**src/rtl/prm_edge_mask_collector.sv**
```systemverilog
`default_nettype none
// +--------------------------------------------------------------------------+
// | prm_edge_mask_collector                                                  |
// | Streams obstacle codes onto the checker bus, ORs the returned edge masks |
// | over a frame and emits a blocked-edge bitmap, popcount and code count.   |
// | Revision: 1.0                                                            |
// +--------------------------------------------------------------------------+
module prm_edge_mask_collector #(
  parameter int CODE_W    = 15,
  parameter int NUM_EDGES = 64,
  parameter int CNT_W     = 16
) (
  input  logic                         clk,
  input  logic                         rst_n,
  input  logic                         clear,
  input  logic                         obs_valid,
  output logic                         obs_ready,
  input  logic [CODE_W-1:0]            obs_code,
  input  logic                         obs_last,
  output logic [CODE_W-1:0]            chk_code,
  input  logic [NUM_EDGES-1:0]         chk_mask,
  output logic                         res_valid,
  input  logic                         res_ready,
  output logic [NUM_EDGES-1:0]         res_mask,
  output logic [$clog2(NUM_EDGES):0]   res_blocked,
  output logic [CNT_W-1:0]             res_count
);

  localparam int BLK_W = $clog2(NUM_EDGES) + 1;
  localparam logic [CNT_W-1:0] CNT_ONE = {{(CNT_W-1){1'b0}}, 1'b1};
  localparam logic [CNT_W-1:0] CNT_MAX = {CNT_W{1'b1}};

  typedef enum logic [1:0] {
    ST_RUN   = 2'd0,
    ST_FLUSH = 2'd1,
    ST_OUT   = 2'd2
  } state_t;

  state_t               state_q, state_d;
  logic                 rdy_q, rdy_d;
  logic                 s1_vld_q, s1_vld_d;
  logic [CODE_W-1:0]    chk_code_q, chk_code_d;
  logic [NUM_EDGES-1:0] acc_q, acc_d;
  logic [CNT_W-1:0]     count_q, count_d;
  logic                 res_valid_q, res_valid_d;
  logic [NUM_EDGES-1:0] res_mask_q, res_mask_d;
  logic [BLK_W-1:0]     res_blocked_q, res_blocked_d;
  logic [CNT_W-1:0]     res_count_q, res_count_d;

  logic                 hs;
  logic [NUM_EDGES-1:0] fold;

  function automatic logic [BLK_W-1:0] popcnt(input logic [NUM_EDGES-1:0] v);
    logic [BLK_W-1:0] n;
    n = '0;
    for (int i = 0; i < NUM_EDGES; i++) begin
      n = n + {{(BLK_W-1){1'b0}}, v[i]};
    end
    return n;
  endfunction

  // Ready is registered so it stays low through reset; clear masks it in-cycle.
  assign obs_ready = rdy_q & ~clear;
  assign hs        = obs_valid & obs_ready;
  assign fold      = acc_q | chk_mask;

  always_comb begin
    state_d       = state_q;
    s1_vld_d      = 1'b0;
    chk_code_d    = chk_code_q;
    acc_d         = acc_q;
    count_d       = count_q;
    res_valid_d   = res_valid_q;
    res_mask_d    = res_mask_q;
    res_blocked_d = res_blocked_q;
    res_count_d   = res_count_q;

    case (state_q)
      ST_RUN: begin
        if (s1_vld_q) begin
          acc_d = fold;
        end
        if (hs) begin
          chk_code_d = obs_code;
          s1_vld_d   = 1'b1;
          count_d    = (count_q == CNT_MAX) ? count_q : count_q + CNT_ONE;
          if (obs_last) begin
            state_d = ST_FLUSH;
          end
        end
      end
      ST_FLUSH: begin
        res_mask_d    = fold;
        res_blocked_d = popcnt(fold);
        res_count_d   = count_q;
        res_valid_d   = 1'b1;
        state_d       = ST_OUT;
      end
      ST_OUT: begin
        if (res_ready) begin
          res_valid_d = 1'b0;
          acc_d       = '0;
          count_d     = '0;
          state_d     = ST_RUN;
        end
      end
      default: begin
        state_d = ST_RUN;
      end
    endcase

    // Abort wins over everything, including a result about to be published.
    if (clear) begin
      acc_d       = '0;
      count_d     = '0;
      s1_vld_d    = 1'b0;
      res_valid_d = 1'b0;
      state_d     = ST_RUN;
    end

    rdy_d = (state_d == ST_RUN);
  end

  always_ff @(posedge clk or negedge rst_n) begin
    if (!rst_n) begin
      state_q       <= ST_RUN;
      rdy_q         <= 1'b0;
      s1_vld_q      <= 1'b0;
      chk_code_q    <= '0;
      acc_q         <= '0;
      count_q       <= '0;
      res_valid_q   <= 1'b0;
      res_mask_q    <= '0;
      res_blocked_q <= '0;
      res_count_q   <= '0;
    end else begin
      state_q       <= state_d;
      rdy_q         <= rdy_d;
      s1_vld_q      <= s1_vld_d;
      chk_code_q    <= chk_code_d;
      acc_q         <= acc_d;
      count_q       <= count_d;
      res_valid_q   <= res_valid_d;
      res_mask_q    <= res_mask_d;
      res_blocked_q <= res_blocked_d;
      res_count_q   <= res_count_d;
    end
  end

  assign chk_code    = chk_code_q;
  assign res_valid   = res_valid_q;
  assign res_mask    = res_mask_q;
  assign res_blocked = res_blocked_q;
  assign res_count   = res_count_q;

endmodule
`default_nettype wire
```
**config.mk**
```make
export PLATFORM = ihp-sg13g2
export DESIGN_NAME = prm_edge_mask_collector
export DESIGN_NICKNAME = d
export VERILOG_FILES = /design/src/rtl/prm_edge_mask_collector.sv
export SDC_FILE = /design/constraint.sdc
export NUM_CORES = 1
export LEC_CHECK = 0
export BUFFER_PORTS_ARGS = -buffer_cell sg13g2_buf_2
export CAP_MARGIN = 10
export CORE_UTILIZATION = 50
export CTS_CLUSTER_DIAMETER = 150
export CTS_CLUSTER_SIZE = 5
export DETAILED_ROUTE_END_ITERATION = 6
export PLACE_DENSITY = 0.74
export SETUP_SLACK_MARGIN = 0.02
export SYNTH_ARGS = -nofsm -noshare
export SYNTH_HDL_FRONTEND = slang
export SYNTH_SLANG_ARGS = --single-unit
```
**constraint.sdc**
```tcl
create_clock -name clk -period 4.01 [get_ports clk]
set_clock_uncertainty 0.1 [all_clocks]
set_input_delay 0.6015 -clock clk [delete_from_list [all_inputs] [get_ports clk]]
set_output_delay 0.6015 -clock clk [all_outputs]
set_load 0.01 [all_outputs]
```
**ihp-sg13g2_excerpts/config.mk**
```make
# Some lines of ihp-sg13g2/config.mk
# The design's config.mk overrides what is set with ?=.
export DONT_USE_CELLS += \
sg13g2_lgcp_1 \
sg13g2_sighold \
sg13g2_slgcp_1 \
sg13g2_dfrbp_2
export IO_PLACER_V ?= Metal2
export IO_PLACER_H ?= Metal3
export CORE_MARGIN ?= 17.5
export PLACE_DENSITY ?= 0.65
export MIN_ROUTING_LAYER    ?= Metal2
export MAX_ROUTING_LAYER    ?= Metal5
```
**ihp-sg13g2_excerpts/tech.lef**
```lef
# Some lines of ihp-sg13g2/lef/sg13g2_tech.lef
LAYER Metal2
  TYPE ROUTING ;
  DIRECTION VERTICAL ;
  PITCH 0.48 ;
  WIDTH 0.20 ;
END Metal2
LAYER Metal3
  TYPE ROUTING ;
  DIRECTION HORIZONTAL ;
  PITCH 0.42 ;
  WIDTH 0.20 ;
END Metal3
LAYER Metal4
  TYPE ROUTING ;
  DIRECTION VERTICAL ;
  PITCH 0.48 ;
  WIDTH 0.20 ;
END Metal4
LAYER Metal5
  TYPE ROUTING ;
  DIRECTION HORIZONTAL ;
  PITCH 0.42 ;
  WIDTH 0.20 ;
END Metal5
# Some lines of ihp-sg13g2/lef/sg13g2_stdcell.lef
SITE CoreSite
  CLASS CORE ;
  SIZE 0.48 BY 3.78 ;
END CoreSite
```
**ihp-sg13g2_excerpts/setRC.tcl**
```tcl
# Some lines of ihp-sg13g2/setRC.tcl
# kohm/um and pF/um, for estimates until the routed wires are extracted.
set_layer_rc -layer Metal2 -resistance 2.53519E-03 -capacitance 1.69121E-04
set_layer_rc -layer Metal3 -resistance 1.54329E-03 -capacitance 1.82832E-04
set_layer_rc -layer Metal4 -resistance 6.31424E-04 -capacitance 1.66454E-04
set_layer_rc -layer Metal5 -resistance 6.84051E-04 -capacitance 8.57431E-05
set_wire_rc -signal -resistance 2.07259E-03 -capacitance 1.73072E-04
set_wire_rc -clock -resistance 2.48603E-03 -capacitance 1.44812E-04
```
**ihp-sg13g2_excerpts/cells.lib**
```liberty
/* Parts of the Liberty data used for synthesis and timing (excerpt, values as in the source).
   Cells: for some kinds of gate, the type with the most instances after synthesis of run 1. Some
   cells of the worst setup path after layout of run 1 are included. Delay tables are given for some
   arcs of that path, cut to the rows and columns near its slews and loads. Of an arc's conditions,
   only those that set its delay on the path are kept. The other tables are samples, cut to their
   first index points. Other cells, attributes and tables are omitted. */
/* ihp-sg13g2/lib/sg13g2_stdcell_typ_1p20V_25C.lib */
library (sg13g2_stdcell_typ_1p20V_25C) {
  delay_model : table_lookup;
  capacitive_load_unit (1,pf);
  leakage_power_unit : "1pW";
  time_unit : "1ns";
  voltage_unit : "1V";
  nom_temperature : 25;
  nom_voltage : 1.2;
  operating_conditions (sg13g2_stdcell_typ_1p20V_25C) {
    process : 1;
    temperature : 25;
    voltage : 1.2;
  }
  lu_table_template (TIMING_DELAY_7x7ds1) {
    variable_1 : input_net_transition;
    variable_2 : total_output_net_capacitance;
  }
  power_lut_template (passive_POWER_7x1ds1) {
    variable_1 : input_transition_time;
  }
  cell (sg13g2_a21oi_1) {
    area : 9.072;
    cell_leakage_power : 114.477;
    pin (Y) {
      direction : "output";
      function : "!((A1*A2)+B1)";
    }
    pin (A1) {
      direction : "input";
      capacitance : 0.00301392;
    }
    pin (A2) {
      direction : "input";
      capacitance : 0.00304949;
    }
    pin (B1) {
      direction : "input";
      capacitance : 0.00287829;
    }
  }
  cell (sg13g2_a221oi_1) {
    area : 14.5152;
    pin (Y) {
      direction : "output";
      function : "!((A1*A2)+(B1*B2)+C1)";
      timing () {
        related_pin : "A1";
        timing_sense : negative_unate;
        timing_type : combinational;
        when : "(A2 * B1 * !B2 * !C1)";
        cell_rise (TIMING_DELAY_7x7ds1) {
          index_1 ("0.0186, 0.0966");
          index_2 ("0.001, 0.0234, 0.039");
          values ( \
            "0.10679, 0.30735, 0.444921", \
            "0.135137, 0.3378, 0.475713" \
          );
        }
      }
    }
    pin (A1) {
      direction : "input";
      capacitance : 0.00296655;
    }
    pin (A2) {
      direction : "input";
      capacitance : 0.00300247;
    }
    pin (B1) {
      direction : "input";
      capacitance : 0.00292453;
    }
    pin (B2) {
      direction : "input";
      capacitance : 0.00302059;
    }
    pin (C1) {
      direction : "input";
      capacitance : 0.0028559;
    }
  }
  cell (sg13g2_and3_1) {
    area : 12.7008;
    pin (X) {
      direction : "output";
      function : "(A*B*C)";
      timing () {
        related_pin : "C";
        timing_sense : positive_unate;
        timing_type : combinational;
        cell_fall (TIMING_DELAY_7x7ds1) {
          index_1 ("0.0966, 0.174");
          index_2 ("0.001, 0.0234, 0.039");
          values ( \
            "0.107598, 0.167, 0.202496", \
            "0.133672, 0.194448, 0.230026" \
          );
        }
      }
    }
    pin (A) {
      direction : "input";
      capacitance : 0.00253572;
    }
    pin (B) {
      direction : "input";
      capacitance : 0.00251441;
    }
    pin (C) {
      direction : "input";
      capacitance : 0.00252248;
    }
  }
  cell (sg13g2_dfrbpq_1) {
    area : 48.9888;
    cell_leakage_power : 510.516;
    pin (Q) {
      direction : "output";
      function : "IQ";
    }
    pin (CLK) {
      direction : "input";
      capacitance : 0.00276968;
      internal_power () {
        rise_power (passive_POWER_7x1ds1) {
          index_1 ("0.0186, 0.0966, 0.174");
          values ( \
            "0.0110468, 0.0106605, 0.0106869" \
          );
        }
      }
    }
    pin (D) {
      direction : "input";
      capacitance : 0.00141962;
    }
    pin (RESET_B) {
      direction : "input";
      capacitance : 0.00508666;
    }
    ff (IQ,IQN) {
      clear : "RESET_B'";
      clocked_on : "CLK";
      next_state : "D";
    }
  }
  cell (sg13g2_nand2_1) {
    area : 7.2576;
    cell_leakage_power : 81.2456;
    pin (Y) {
      direction : "output";
      function : "!(A*B)";
    }
    pin (A) {
      direction : "input";
      capacitance : 0.00288593;
    }
    pin (B) {
      direction : "input";
      capacitance : 0.00297812;
    }
  }
  cell (sg13g2_nand4_1) {
    area : 10.8864;
    pin (Y) {
      direction : "output";
      function : "!(A*B*C*D)";
      timing () {
        related_pin : "D";
        timing_sense : negative_unate;
        timing_type : combinational;
        cell_fall (TIMING_DELAY_7x7ds1) {
          index_1 ("0.0186, 0.0966");
          index_2 ("0.001, 0.0234, 0.039");
          values ( \
            "0.0829563, 0.26089, 0.383439", \
            "0.108794, 0.289985, 0.412895" \
          );
        }
      }
    }
    pin (A) {
      direction : "input";
      capacitance : 0.00287103;
    }
    pin (B) {
      direction : "input";
      capacitance : 0.00301034;
    }
    pin (C) {
      direction : "input";
      capacitance : 0.00302907;
    }
    pin (D) {
      direction : "input";
      capacitance : 0.00299934;
    }
  }
  cell (sg13g2_nor2_1) {
    area : 7.2576;
    cell_leakage_power : 82.9235;
    pin (Y) {
      direction : "output";
      function : "!(A+B)";
    }
    pin (A) {
      direction : "input";
      capacitance : 0.00304068;
    }
    pin (B) {
      direction : "input";
      capacitance : 0.00291906;
    }
  }
  cell (sg13g2_o21ai_1) {
    area : 9.072;
    cell_leakage_power : 126.64;
    pin (Y) {
      direction : "output";
      function : "!((A1+A2)*B1)";
      timing () {
        related_pin : "A1";
        timing_sense : negative_unate;
        timing_type : combinational;
        cell_rise (TIMING_DELAY_7x7ds1) {
          index_1 ("0.0186, 0.0966, 0.174, 0.3294");
          index_2 ("0.001, 0.0234, 0.039");
          values ( \
            "0.0668415, 0.223627, 0.330984", \
            "0.0953483, 0.256032, 0.363672", \
            "0.113884, 0.283765, 0.391799", \
            "0.14018, 0.334521, 0.447091" \
          );
        }
      }
    }
    pin (A1) {
      direction : "input";
      capacitance : 0.00337155;
    }
    pin (A2) {
      direction : "input";
      capacitance : 0.0033406;
    }
    pin (B1) {
      direction : "input";
      capacitance : 0.00320963;
    }
  }
  cell (sg13g2_or3_1) {
    area : 12.7008;
    pin (X) {
      direction : "output";
      function : "(A+B+C)";
      timing () {
        related_pin : "C";
        timing_sense : positive_unate;
        timing_type : combinational;
        cell_rise (TIMING_DELAY_7x7ds1) {
          index_1 ("0.0186, 0.0966, 0.174");
          index_2 ("0.001, 0.0234, 0.039");
          values ( \
            "0.0563994, 0.122522, 0.165827", \
            "0.0926472, 0.159668, 0.203109", \
            "0.11542, 0.183625, 0.2273" \
          );
        }
      }
    }
    pin (A) {
      direction : "input";
      capacitance : 0.00259423;
    }
    pin (B) {
      direction : "input";
      capacitance : 0.00252763;
    }
    pin (C) {
      direction : "input";
      capacitance : 0.00240308;
    }
  }
  cell (sg13g2_xnor2_1) {
    area : 14.5152;
    pin (Y) {
      direction : "output";
      function : "!(A^B)";
      timing () {
        related_pin : "A";
        timing_sense : non_unate;
        timing_type : combinational;
        cell_rise (TIMING_DELAY_7x7ds1) {
          index_1 ("0.0186, 0.0966, 0.174, 0.3294");
          index_2 ("0.001, 0.0234, 0.039, 0.0648");
          values ( \
            "0.0543961, 0.186415, 0.276347, 0.425112", \
            "0.0819378, 0.218583, 0.308879, 0.457737", \
            "0.0990472, 0.246367, 0.337443, 0.486359", \
            "0.12188, 0.295512, 0.392438, 0.544284" \
          );
        }
      }
    }
    pin (A) {
      direction : "input";
      capacitance : 0.00562179;
    }
    pin (B) {
      direction : "input";
      capacitance : 0.00508831;
    }
  }
}
```
---- After elaboration in Yosys (flattened, before gate mapping) ----
Cells that the tools add are included.
cells by class
  add/subtract/negate cells ............... 64
  eq/ne operators ......................... 7
  mux-type cells .......................... 20
  bitwise operators ....................... 4
  reductions and logical operators ........ 8
operators by type and width
  operator                                       number
  adder 7 x 1 -> 7 bit                           57
  2-to-1 mux 64 bit                              3
  one-hot mux 64 bit (2 select lines)            1
  2-to-1 mux 16 bit                              4
  bitwise OR 64 bit                              1
  one-hot mux 16 bit (2 select lines)            1
  adder 16 x 1 -> 16 bit, second input constant  1
  equality test 16 bit, second input constant    1
  != test 3 bit, second input constant           4
  2-to-1 mux 2 bit                               4
  adder 6 x 1 -> 7 bit                           1
  adder 5 x 1 -> 6 bit                           1
  one-hot mux 2 bit (3 select lines)             1
  nonzero test 3 bit                             2
  adder 4 x 1 -> 5 bit                           1
  2-to-1 mux 1 bit                               5
  adder 3 x 1 -> 4 bit                           1
  zero test 2 bit                                2
  AND reduction 2 bit                            2
  AND reduction 4 bit                            1
  adder 2 x 1 -> 3 bit                           1
  AND reduction 3 bit                            1
  adder 1 x 1 -> 2 bit                           1
  AND 1 bit                                      2
  4 further kinds                                4
storage, ports and cells
  flip-flop bits (word level) ............. 187
  bits of input ports ..................... 85
  output and inout bits ................... 104
  word-level logic and storage cells ...... 113

---- Logic depth before layout (Yosys ltp) ----
Gate-level depths: netlist of run 1.
  depth after elaboration ................. 64
  mapped depth ............................ 21
  mapped depth without buffers ............ 18

---- Least setup slack after synthesis of run 1 ----
Ideal clock, no wire load.
  path type ............................... input port to flip-flop
  start point ............................. in chk_mask[31]
  end point ............................... reg res_blocked_q[4] (netlist: res_blocked[4])
  library setup time ...................... 115 ps
  arrival ................................. 3263 ps
  data required time ...................... 3795 ps
  setup slack ............................. 532 ps
  cell stages on the path ................. 19
  buffers on the path ..................... 1
  cell sequence ........................... nor2_2 -> xnor2_1 -> xnor2_1 -> xor2_1 -> a21o_2 -> nand4_1 -> and3_1 -> or3_2 -> and3_1 -> buf_4 -> nor2_2 -> xnor2_1 -> xnor2_1 -> mux2_2 -> a221oi_1 -> o21ai_1 -> o21ai_1 -> and4_1 -> or3_1
on the way
  cells in the longest elaborated chain, start to end .. 34
RTL lines
  item                                 line  RTL
  from (decl)                          21    input logic [NUM_EDGES-1:0] chk_mask,
  bitwise OR 64 bit                    65    assign fold = acc_q | chk_mask;
  adder 7 x 1 -> 7 bit (33 in series)  57    n = n + {{(BLK_W-1){1'b0}}, v[i]};
  to (signal assigned)                 145   res_blocked_q <= res_blocked_d;
  to (decl)                            47    logic [BLK_W-1:0] res_blocked_q, res_blocked_d;
No other way between the ends.
A chain may end at the register's enable or synchronous reset.

---- Final worst setup path of run 1 ----
  start point ............................. in chk_mask[29]
  end point ............................... reg res_blocked_q[4] (netlist: res_blocked[4])
on the way
  cells in the longest elaborated chain, start to end .. 36
RTL lines
  item                                 line
  bitwise OR 64 bit                    65
  adder 7 x 1 -> 7 bit (35 in series)  57
No other way between the ends.

---- Cells and area after synthesis of run 1, for the excerpt's cell types ----
instances and area
  cell type         number  area of all instances (µm²)
  dfrbpq_1          187     9160.9
  nor2_1            185     1342.7
  o21ai_1           139     1261.0
  nand2_1           127     921.7
  a21oi_1           103     934.4
  xnor2_1           90      1306.4
  nand4_1           9       98.0
  and3_1            8       101.6
  a221oi_1          7       101.6
  or3_1             2       25.4
  other types (26)  261     2950.1
  all cells         1118    18203.7

---- Worst setup path after layout of run 1, arc by arc ----
Extracted parasitics: loads include the wires, and delays are computed at the effective capacitance, not at the whole load.
launch
  path type ............................... input port to flip-flop
  input arrival ........................... 0.6015 ns
arcs
  cell type  pins     edges         wire delay to the input (ns)  input transition (ns)  fanout  output load (pF)  arc delay (ns)  arrival at the output (ns)
  buf_2      A to X   fall to fall  0.0001                        0.0001                 2       0.0114            0.0662          0.6678
  nor2_2     B to Y   fall to rise  0.0001                        0.0291                 6       0.0273            0.1151          0.7831
  xnor2_1    B to Y   rise to rise  0.0004                        0.1265                 3       0.0237            0.2311          1.0145
  xnor2_1    B to Y   rise to rise  0.0004                        0.2220                 2       0.0137            0.1960          1.2109
  xor2_1     A to X   rise to rise  0.0001                        0.1645                 4       0.0159            0.2188          1.4298
  a21o_2     A2 to X  rise to rise  0.0001                        0.1623                 2       0.0075            0.1570          1.5870
  nand4_1    D to Y   rise to fall  0.0001                        0.0364                 2       0.0105            0.1645          1.7516
  and3_1     C to X   fall to fall  0.0001                        0.1493                 3       0.0111            0.1526          1.9042
  o21ai_1    A1 to Y  fall to rise  0.0001                        0.0474                 3       0.0156            0.1803          2.0846
  and3_1     B to X   rise to rise  0.0001                        0.1857                 4       0.0192            0.2183          2.3030
  nor2_2     B to Y   rise to fall  0.0002                        0.0951                 4       0.0228            0.0847          2.3879
  xnor2_1    A to Y   fall to rise  0.0002                        0.0641                 5       0.0268            0.2247          2.6127
  xnor2_1    A to Y   rise to rise  0.0005                        0.2436                 2       0.0134            0.1972          2.8104
  mux2_2     S to X   rise to fall  0.0001                        0.1564                 3       0.0117            0.2281          3.0387
  a221oi_1   A1 to Y  fall to rise  0.0001                        0.0485                 1       0.0048            0.1515          3.1903
  o21ai_1    A1 to Y  rise to fall  0.0000                        0.1333                 4       0.0187            0.1673          3.3576
  o21ai_1    A1 to Y  fall to rise  0.0002                        0.1330                 2       0.0071            0.1489          3.5067
  and4_1     C to X   rise to rise  0.0000                        0.1183                 1       0.0033            0.1788          3.6856
  or3_1      C to X   rise to rise  0.0000                        0.0439                 1       0.0016            0.0700          3.7556
end of the path
  arrival ................................. 3.7556 ns
  data required time ...................... 4.1622 ns
  setup slack ............................. 0.4066 ns

==> metrics.txt, run 1 <==
area of the multi-input gates 8560 um^2; routed length on Metal2 18.8 mm; critical path capture point type register; first-pass GRT wire length 57.2 mm; initial antenna violation count 0; Hold Path Class reg -> reg; post-route cell area 21800 um^2; vias in the first global route between 8000 and 9000; Yosys Warn Count 1; worst-margin pin slew 374 ps; Worst Path Max Fanout 6; largest net degree at the start of global routing 17; TAP cells 0; Metal4 routed WL roughly 550 um; share of post-route cells with drive strength above 1 18.3%; total wire length around 37 mm; leading area contributor after synthesis dfrbpq_1; die height 226 um; CTS tree done; TritonCTS buffer count 49; clock buffer depth 3; post-synthesis sequential area ratio 50.3%; Crit path top cell by count xnor2_1; Netlist cell types 36; Root Driver buf_8; worst skew pair latency 380 ps; H-tree level count 5; uppermost routed layer Metal4; clock slew seen by the registers of the worst setup and hold paths 30 ps; Mapped Area 18200 um^2; crit start category primary input; I/O pins 189; WP buf/inv 1; Post-CTS Setup Bufs 0; post-cts hold buffer count 0; drc violations 0; post-synth top area share 50.3%; Buffers on Ports 188; Starting DRT DRC Count 466; GRT Resource Usage Total 9.53%; number of gates resized after cts 0; Metal3 routed wirelength between 15 and 20 mm; grt total ovfl 0; DRT Pass-1 Iters 4; Rows 50; slowest CP cell xnor2_1; TNS Setup 0 ps; period utilization 89.9%; Syn Area/Cell 16.3 um^2; filler instances 1886; Synth area leaders dfrbpq_1 50%, nor2_1 7.4%, xnor2_1 7.2%; Post-Syn Nets 1203; ant diodes 0; initial core utilization between 50% and 60%; Placer Congestion 0.583; Top FF cell, synth dfrbpq_1; Cell Count, Final, Fillers Out between 1000 and 1500; # nets final 1490; Critical Path Max Stage Delay 230 ps; Post-Place Cell Area 20200 um^2; fmax 278 MHz; Die Span X 226 um; cell count after placement 1354; outcome complete, but fails checks; Cell Chain, Critical Path buf_2, nor2_2, xnor2_1, xnor2_1, xor2_1, a21o_2, nand4_1, and3_1, o21ai_1, and3_1, nor2_2, xnor2_1, xnor2_1, mux2_2, a221oi_1, o21ai_1, o21ai_1, and4_1, or3_1; max-slew violations 0; max-fanout violation count 1; die area between 50000 and 60000 um^2; Clock Sinks 187; Synth-to-Final Area Change 19.5%; Slew HR 85.1%; Seq cells post-synth 187; DRT antenna net count 0; instance count of the mapped netlist 1118; DR vias 8478; final HPWL from detailed placement 29.6 mm; register area 9160 um^2; number of max-cap violations 0; Fin. Hold Viols 0; Final setup viols 0; fin crit period 3600 ps; core area 35900 um^2; violated checks fanout limit; critical setup path kind in -> reg; CP top delay family XOR/XNOR gates; WL/cell 26.1 um; vias per cell 6.02; Worst EP required 4160 ps; Arr. time, crit path 3760 ps; RSZ-0062 raised after global routing false; R2R setup slack approximately 510 ps
stage by stage:
stage / setup WS (ps) / utilization [%] / hold slack (ps)
5_1_grt: 145 / 60.6 / 191
4_1_cts: 417 / 60.6 / 182
3_3_place_gp: 175 / 56.3 / 171
6_report: 407 / 60.6 / 178
2_1_floorplan: 532 / - / 160
3_5_place_dp: 65.3 / 56.3 / 174
worst min-delay path: cells and delay by family (launching register included):
family	cells	cell delay (ps)
flops	1	170
compound gates	1	40
simple gates	1	30
layout make-up:
type | count | share of cell area, %
sequential | 187 | 42.1
clock inverter | 5 | 0.125
timing repair buffer | 288 | 11.2
multi-input combinational | 867 | 39.4
clock buffer | 49 | 6.91
inverter | 12 | 0.300
per-layer routing:
metal / track usage (%) / vias up
Metal1: - / 4495
Metal2: 22.3 / 3867
Metal3: 16.3 / 116
Metal4: 0.0516 / 0
Metal5: 0 / -
cells in the mapped netlist (5+ instances only):
cell type	number
dfrbpq_1	187
nor2_1	185
o21ai_1	139
nand2_1	127
a21oi_1	103
xnor2_1	90
buf_1	48
mux2_1	35
a21o_1	27
and2_1	23
xor2_1	23
or2_1	14
nand3_1	13
inv_1	12
nand2b_1	12
nor3_1	11
nand4_1	9
and3_1	8
a221oi_1	7
nor2_2	7
nor2b_1	6
mux2_2	5
state kept, by name, summed over array words and instances (netlist names):
| name | count |
|---|---|
| rdy_q | 1 |
| s1_vld_q | 1 |
| count_q | 16 |
| res_valid | 1 |
| res_blocked | 7 |
| res_mask | 64 |
| res_count | 16 |
| chk_code | 15 |
| acc_q | 64 |
| state_q | 2 |
final timing paths:
| path | depth (start not counted) | end | from |
|---|---|---|---|
| hold / removal | 2 | res_mask[24]$_DFFE_PN0P_ | res_mask[24]$_DFFE_PN0P_ |
| setup / recovery | 19 | res_blocked[4]$_DFFE_PN0P_ | chk_mask[29] |
| setup reg to reg | 18 | res_blocked[4]$_DFFE_PN0P_ | acc_q[31]$_DFFE_PN0P_ |
| max in group asynchronous | 5 | res_mask[29]$_DFFE_PN0P_ | rst_n |
| hold reg to reg | 2 | res_mask[24]$_DFFE_PN0P_ | res_mask[24]$_DFFE_PN0P_ |
| min in group asynchronous | 1 | res_count[0]$_DFFE_PN0P_ | rst_n |
logic make-up after synthesis:
kind of cell / after synthesis / share of synthesized area, %
simple gates: 432 / 19.1
compound gates: 282 / 14.9
flops: 187 / 50.3
xor+xnor: 113 / 9.01
buf+inv: 64 / 2.64
mux: 40 / 4.04
cells in the final DEF (no fill, tap or decap), types with 7 or more instances in the layout:
cell | netlist | final
and3_1 | 8 | 8
buf_16 | 0 | 16
a21o_1 | 27 | 27
nand3_1 | 13 | 13
a221oi_1 | 7 | 7
or2_1 | 14 | 14
xor2_1 | 23 | 23
o21ai_1 | 139 | 139
and2_1 | 23 | 23
nand4_1 | 9 | 9
mux2_1 | 35 | 35
inv_1 | 12 | 17
buf_1 | 48 | 99
nor3_1 | 11 | 11
buf_2 | 0 | 189
nor2_1 | 185 | 185
xnor2_1 | 90 | 90
dfrbpq_1 | 187 | 187
buf_8 | 1 | 33
a21oi_1 | 103 | 103
nand2_1 | 127 | 127
nor2_2 | 7 | 7
nand2b_1 | 12 | 12
Power of run 1 is not shown: default switching activity piles up to over one toggle a cycle in this logic, so the estimate is an artifact.
==> inputs of run 2 (changes only) <==
==> constraint.sdc (replaced) <==
create_clock -name clk -period 4.01 [get_ports clk]
set_clock_uncertainty 0.1 [all_clocks]
set_input_delay 0.802 -clock clk [delete_from_list [all_inputs] [get_ports clk]]
set_output_delay 0.802 -clock clk [all_outputs]
set_load 0.01 [all_outputs]
==> metrics.txt, run 2 (synthesized netlist as in run 1, its figures left out) <==
outcome complete, but fails checks; violated checks fanout limit; commonest non-fill, non-tap cell in the layout buf_2; die area 51000 um^2 (unchanged); share of post-route cells with drive strength above 1 18.1% (-0.27 points); Buffers on Ports 188 (unchanged); max-slew violations 0 (unchanged); period utilization 91.8% (+2.0 points); critical setup path kind in -> reg; number of max-cap violations 0 (unchanged); drc violations 0 (unchanged); TAP cells 0 (unchanged); fin crit period 3680 ps (+78.4 ps); worst skew pair latency 380 ps (about the same); TritonCTS buffer count 49 (unchanged); Hold Path End res_mask[24]$_DFFE_PN0P_; grt total ovfl 0 (unchanged); Hold Crit Depth 2 (unchanged); WL/cell 26.0 um (-0.33%); Layout Utilization 61.0% (+0.42 points); CTS tree done; Root Driver buf_8; filler instances 1869 (-0.90%); Arr. time, crit path 3850 ps (+90 ps); post-cts hold buffer count 0 (unchanged); Clock Sinks 187 (unchanged); max-fanout violation count 1 (unchanged); Final setup viols 0 (unchanged); fmax 272 MHz (-2.1%); # nets final 1511 (+1.4%); register area 9160 um^2 (unchanged); core area 35900 um^2 (unchanged); DRT antenna net count 0 (unchanged); H-tree level count 5 (unchanged); vias per cell 5.93 (-1.4%); DR vias 8481 (+0.035%); critical path capture point type register; Fin. Hold Viols 0 (unchanged); number of gates resized after cts 0 (unchanged); vias in the first global route 8869 (-0.11%); Worst Path Max Fanout 5 (-1); R2R setup slack 620 ps (+110 ps); Placer Congestion 0.584 (about the same); Worst EP required 4180 ps (+20 ps); largest net degree at the start of global routing 17 (unchanged); die height 226 um (unchanged); first-pass GRT wire length 58.6 mm (+2.3%); beginning of the worst hold path res_mask[24]$_DFFE_PN0P_; clock slew seen by the registers of the worst setup and hold paths 30 ps (about the same); worst-margin pin slew 360 ps (-13.6 ps); final HPWL from detailed placement 29.8 mm (+0.85%); Worst R2R End res_blocked[4]$_DFFE_PN0P_; Die Span X 226 um (unchanged); DRT Pass-1 Iters 4 (unchanged); crit start category primary input; Post-CTS Setup Bufs 0 (unchanged); I/O pins 189 (unchanged); total wire length 37.1 mm (+1.2%); origin of the critical flop-to-flop path acc_q[31]$_DFFE_PN0P_; Rows 50 (unchanged); clock buffer depth 3 (unchanged); R2R cell count 18 (unchanged); ant diodes 0 (unchanged); TNS Setup 0 ps (unchanged); Synth-to-Final Area Change 20.3%; initial core utilization 50.7% (unchanged); most frequent cells in the layout 189 x buf_2, 187 x dfrbpq_1, 185 x nor2_1, 139 x o21ai_1, 127 x nand2_1; Slew HR 85.6% (+0.54 points); Starting DRT DRC Count 352 (-24%); initial antenna violation count 0 (unchanged); RSZ-0062 raised after global routing false; area of the multi-input gates 8560 um^2 (unchanged); GRT Resource Usage Total 9.74% (+0.21 points); Hold Path Class reg -> reg
==> run 2: area by class of cell <==
cell class	instances	share of cell area (%)
clock inverters	5	0.124
repair buffers	309	11.8
clock buffers	49	6.87
flip-flops and latches	187	41.8
multi-input cells	867	39.1
inverters	12	0.298
==> run 2: how the worst max path moves through the flow <==
| stage | start | end | slack [ps] | depth (start not counted) |
|---|---|---|---|---|
| 6_report | chk_mask[31] | res_blocked[4]$_DFFE_PN0P_ | 330 | 19 |
| 5_1_grt | chk_mask[31] | res_blocked[5]$_DFFE_PN0P_ | 80 | 19 |
| 4_1_cts | chk_mask[31] | res_blocked[5]$_DFFE_PN0P_ | 370 | 19 |
| 3_5_place_dp | chk_mask[31] | res_blocked[5]$_DFFE_PN0P_ | -10 | 19 |
| 3_3_place_gp | chk_mask[31] | res_blocked[4]$_DFFE_PN0P_ | 70 | 19 |
| 2_1_floorplan | chk_mask[31] | res_blocked[4]$_DFFE_PN0P_ | 330 | 19 |
==> run 2: worst max-delay path: stages <==
cell and delay, ps:
buf_2 60, nor2_2 60, xnor2_1 190, xnor2_1 200, xor2_1 220, a21o_2 160, nand4_1 160, and3_1 150
o21ai_1 170, and3_1 220, nor2_2 60, xnor2_1 210, xnor2_1 210, mux2_2 230, a221oi_1 150, o21ai_1 180
o21ai_1 160, and4_1 180, or3_1 70
==> run 2: routing by layer <==
layer	routed length, um	vias to the layer above	global-route usage (%)	part of all wire [%]
Metal3	17500	86	16.6	47
Metal5	0	-	0	0
Metal1	-	4535	-	-
Metal2	19200	3860	23.0	52
Metal4	447	0	0.0258	1.2
==> run 2: stage by stage <==
step	setup slack [ps]	cell area, um^2	cells	hold WS [ps]
after CTS	370	21900	1429	181
after floorplan	332	18200	1118	160
after global routing	84.1	21900	1429	192
after detailed placement	-12.3	20400	1375	174
after global placement	72.8	20400	1375	169
final	328	21900	1429	177
Power of run 2 is left out for the same reason.
==> inputs of run 3 (changes only) <==
Settings changed: RECOVER_POWER set to 50.
==> metrics.txt, run 3 (synthesized netlist as in run 1, its figures left out) <==
Root Driver buf_8; most frequent cells in the layout 187 x dfrbpq_1, 185 x nor2_1, 157 x buf_2, 152 x buf_1, 139 x o21ai_1; worst-margin pin slew 360 ps (+0.0420 ps); DRT Pass-1 Iters 4 (unchanged); max-slew violations 0 (unchanged); hold_ws 177 ps (unchanged); share of post-route cells with drive strength above 1 15.8% (-2.2 points); Hold Path Class reg -> reg; Slew HR 85.6% (about the same); number of gates resized after cts 0 (unchanged); fmax 272 MHz (about the same); initial core utilization 50.7% (unchanged); WL/cell 26.0 um (about the same); ant diodes 0 (unchanged); Placer Congestion 0.584 (unchanged); Rows 50 (unchanged); outcome complete, but fails checks; GRT Resource Usage Total 9.74% (unchanged); Fin. Hold Viols 0 (unchanged); core area 35900 um^2 (unchanged); Final setup viols 0 (unchanged); number of max-cap violations 0 (unchanged); critical setup path kind in -> reg; post-cts hold buffer count 0 (unchanged); worst skew pair latency 380 ps (about the same); TAP cells 0 (unchanged); initial antenna violation count 0 (unchanged); routed length on Metal2 19.2 mm (about the same); Cell Chain, Critical Path buf_2, nor2_2, xnor2_1, xnor2_1, xor2_1, a21o_2, nand4_1, and3_1, o21ai_1, and3_1, nor2_2, xnor2_1, xnor2_1, mux2_2, a221oi_1, o21ai_1, o21ai_1, and4_1, or3_1; # nets final 1511 (unchanged); uppermost routed layer Metal4; CTS tree done; TritonCTS buffer count 49 (unchanged); commonest non-fill, non-tap cell in the layout dfrbpq_1; Metal3 routed wirelength 17.6 mm (+0.19%); Crit path top cell by count xnor2_1; Post-Place Cell Area 20400 um^2 (unchanged); period utilization 91.8% (about the same); total wire length 37.2 mm (about the same); DRT antenna net count 0 (unchanged); drc violations 0 (unchanged); post-route cell area 21800 um^2 (-0.27%); violated checks fanout limit; Metal4 routed WL 418 um (-6.5%); max-fanout violation count 1 (unchanged); fin crit period 3680 ps (+1.07 ps); clock slew seen by the registers of the worst setup and hold paths 30 ps (about the same); Die Span X 226 um (unchanged); die height 226 um (unchanged); Worst Path Max Fanout 5 (unchanged); final HPWL from detailed placement 29.8 mm (unchanged); TNS Setup 0 ps (unchanged); vias per cell 5.94 (about the same); grt total ovfl 0 (unchanged); Buffers on Ports 188 (unchanged); Clock Sinks 187 (unchanged); I/O pins 189 (unchanged); Post-CTS Setup Bufs 0 (unchanged); DR vias 8484 (+0.035%); largest net degree at the start of global routing 17 (unchanged); RSZ-0062 raised after global routing false; H-tree level count 5 (unchanged); clock buffer depth 3 (unchanged); WP buf/inv 1 (unchanged); Synth-to-Final Area Change 20.0%; Arr. time, crit path 3850 ps (about the same); Starting DRT DRC Count 369 (+4.8%); first-pass GRT wire length 58.6 mm (unchanged); CP top delay family XOR/XNOR gates; slowest CP cell mux2_2; vias in the first global route 8869 (unchanged); Worst EP required 4180 ps (about the same); crit start category primary input; Critical Path Max Stage Delay 230 ps (about the same); critical path capture point type register; die area 51000 um^2 (unchanged)
run 3: cell types whose count changed in the layout (fill, tap and decap cells not counted):
| cell | delta |
|---|---|
| buf_1 | +32 |
| buf_2 | -32 |
run 3: through the flow:
step           utilization [%]  worst slack [ps]  std cells
2_1_floorplan                -               332       1118
3_3_place_gp              56.7              72.8       1375
3_5_place_dp              56.7             -12.3       1375
4_1_cts                   61.0               370       1429
5_1_grt                   60.8              84.1       1429
6_report                  60.8               327       1429
run 3: layout make-up:
| class | count | area (um^2) |
|---|---|---|
| Fill cell | 1879 | 14100 |
| Sequential cell | 187 | 9160 |
| Multi-Input combinational cell | 867 | 8560 |
| Timing Repair Buffer | 309 | 2530 |
| Clock buffer | 49 | 1500 |
| Inverter | 12 | 65.3 |
| Clock inverter | 5 | 27.2 |
run 3: tightest hold or removal path, stage by stage (launching register included):
cell	delay, ps
dfrbpq_1	170
nand2_1	30
o21ai_1	40
run 3: path summary, 6_finish.rpt:
path                                           from                          to  slack (ps)  cells past startpoint
max                                    chk_mask[31]  res_blocked[4]$_DFFE_PN0P_         330                     19
min                        res_mask[24]$_DFFE_PN0P_    res_mask[24]$_DFFE_PN0P_         180                      2
max reg2reg                   acc_q[31]$_DFFE_PN0P_  res_blocked[4]$_DFFE_PN0P_         620                     18
min reg2reg                res_mask[24]$_DFFE_PN0P_    res_mask[24]$_DFFE_PN0P_         180                      2
max in group asynchronous                     rst_n    res_mask[32]$_DFFE_PN0P_        2230                      5
min in group asynchronous                     rst_n          s1_vld_q$_DFF_PN0_         770                      2
run 3: metal layers:
layer,vias to the layer above,track usage [%]
Metal1,4535,-
Metal2,3868,23.0
Metal3,81,16.6
Metal4,0,0.0258
Metal5,-,0
Power of run 3 is left out for the same reason.
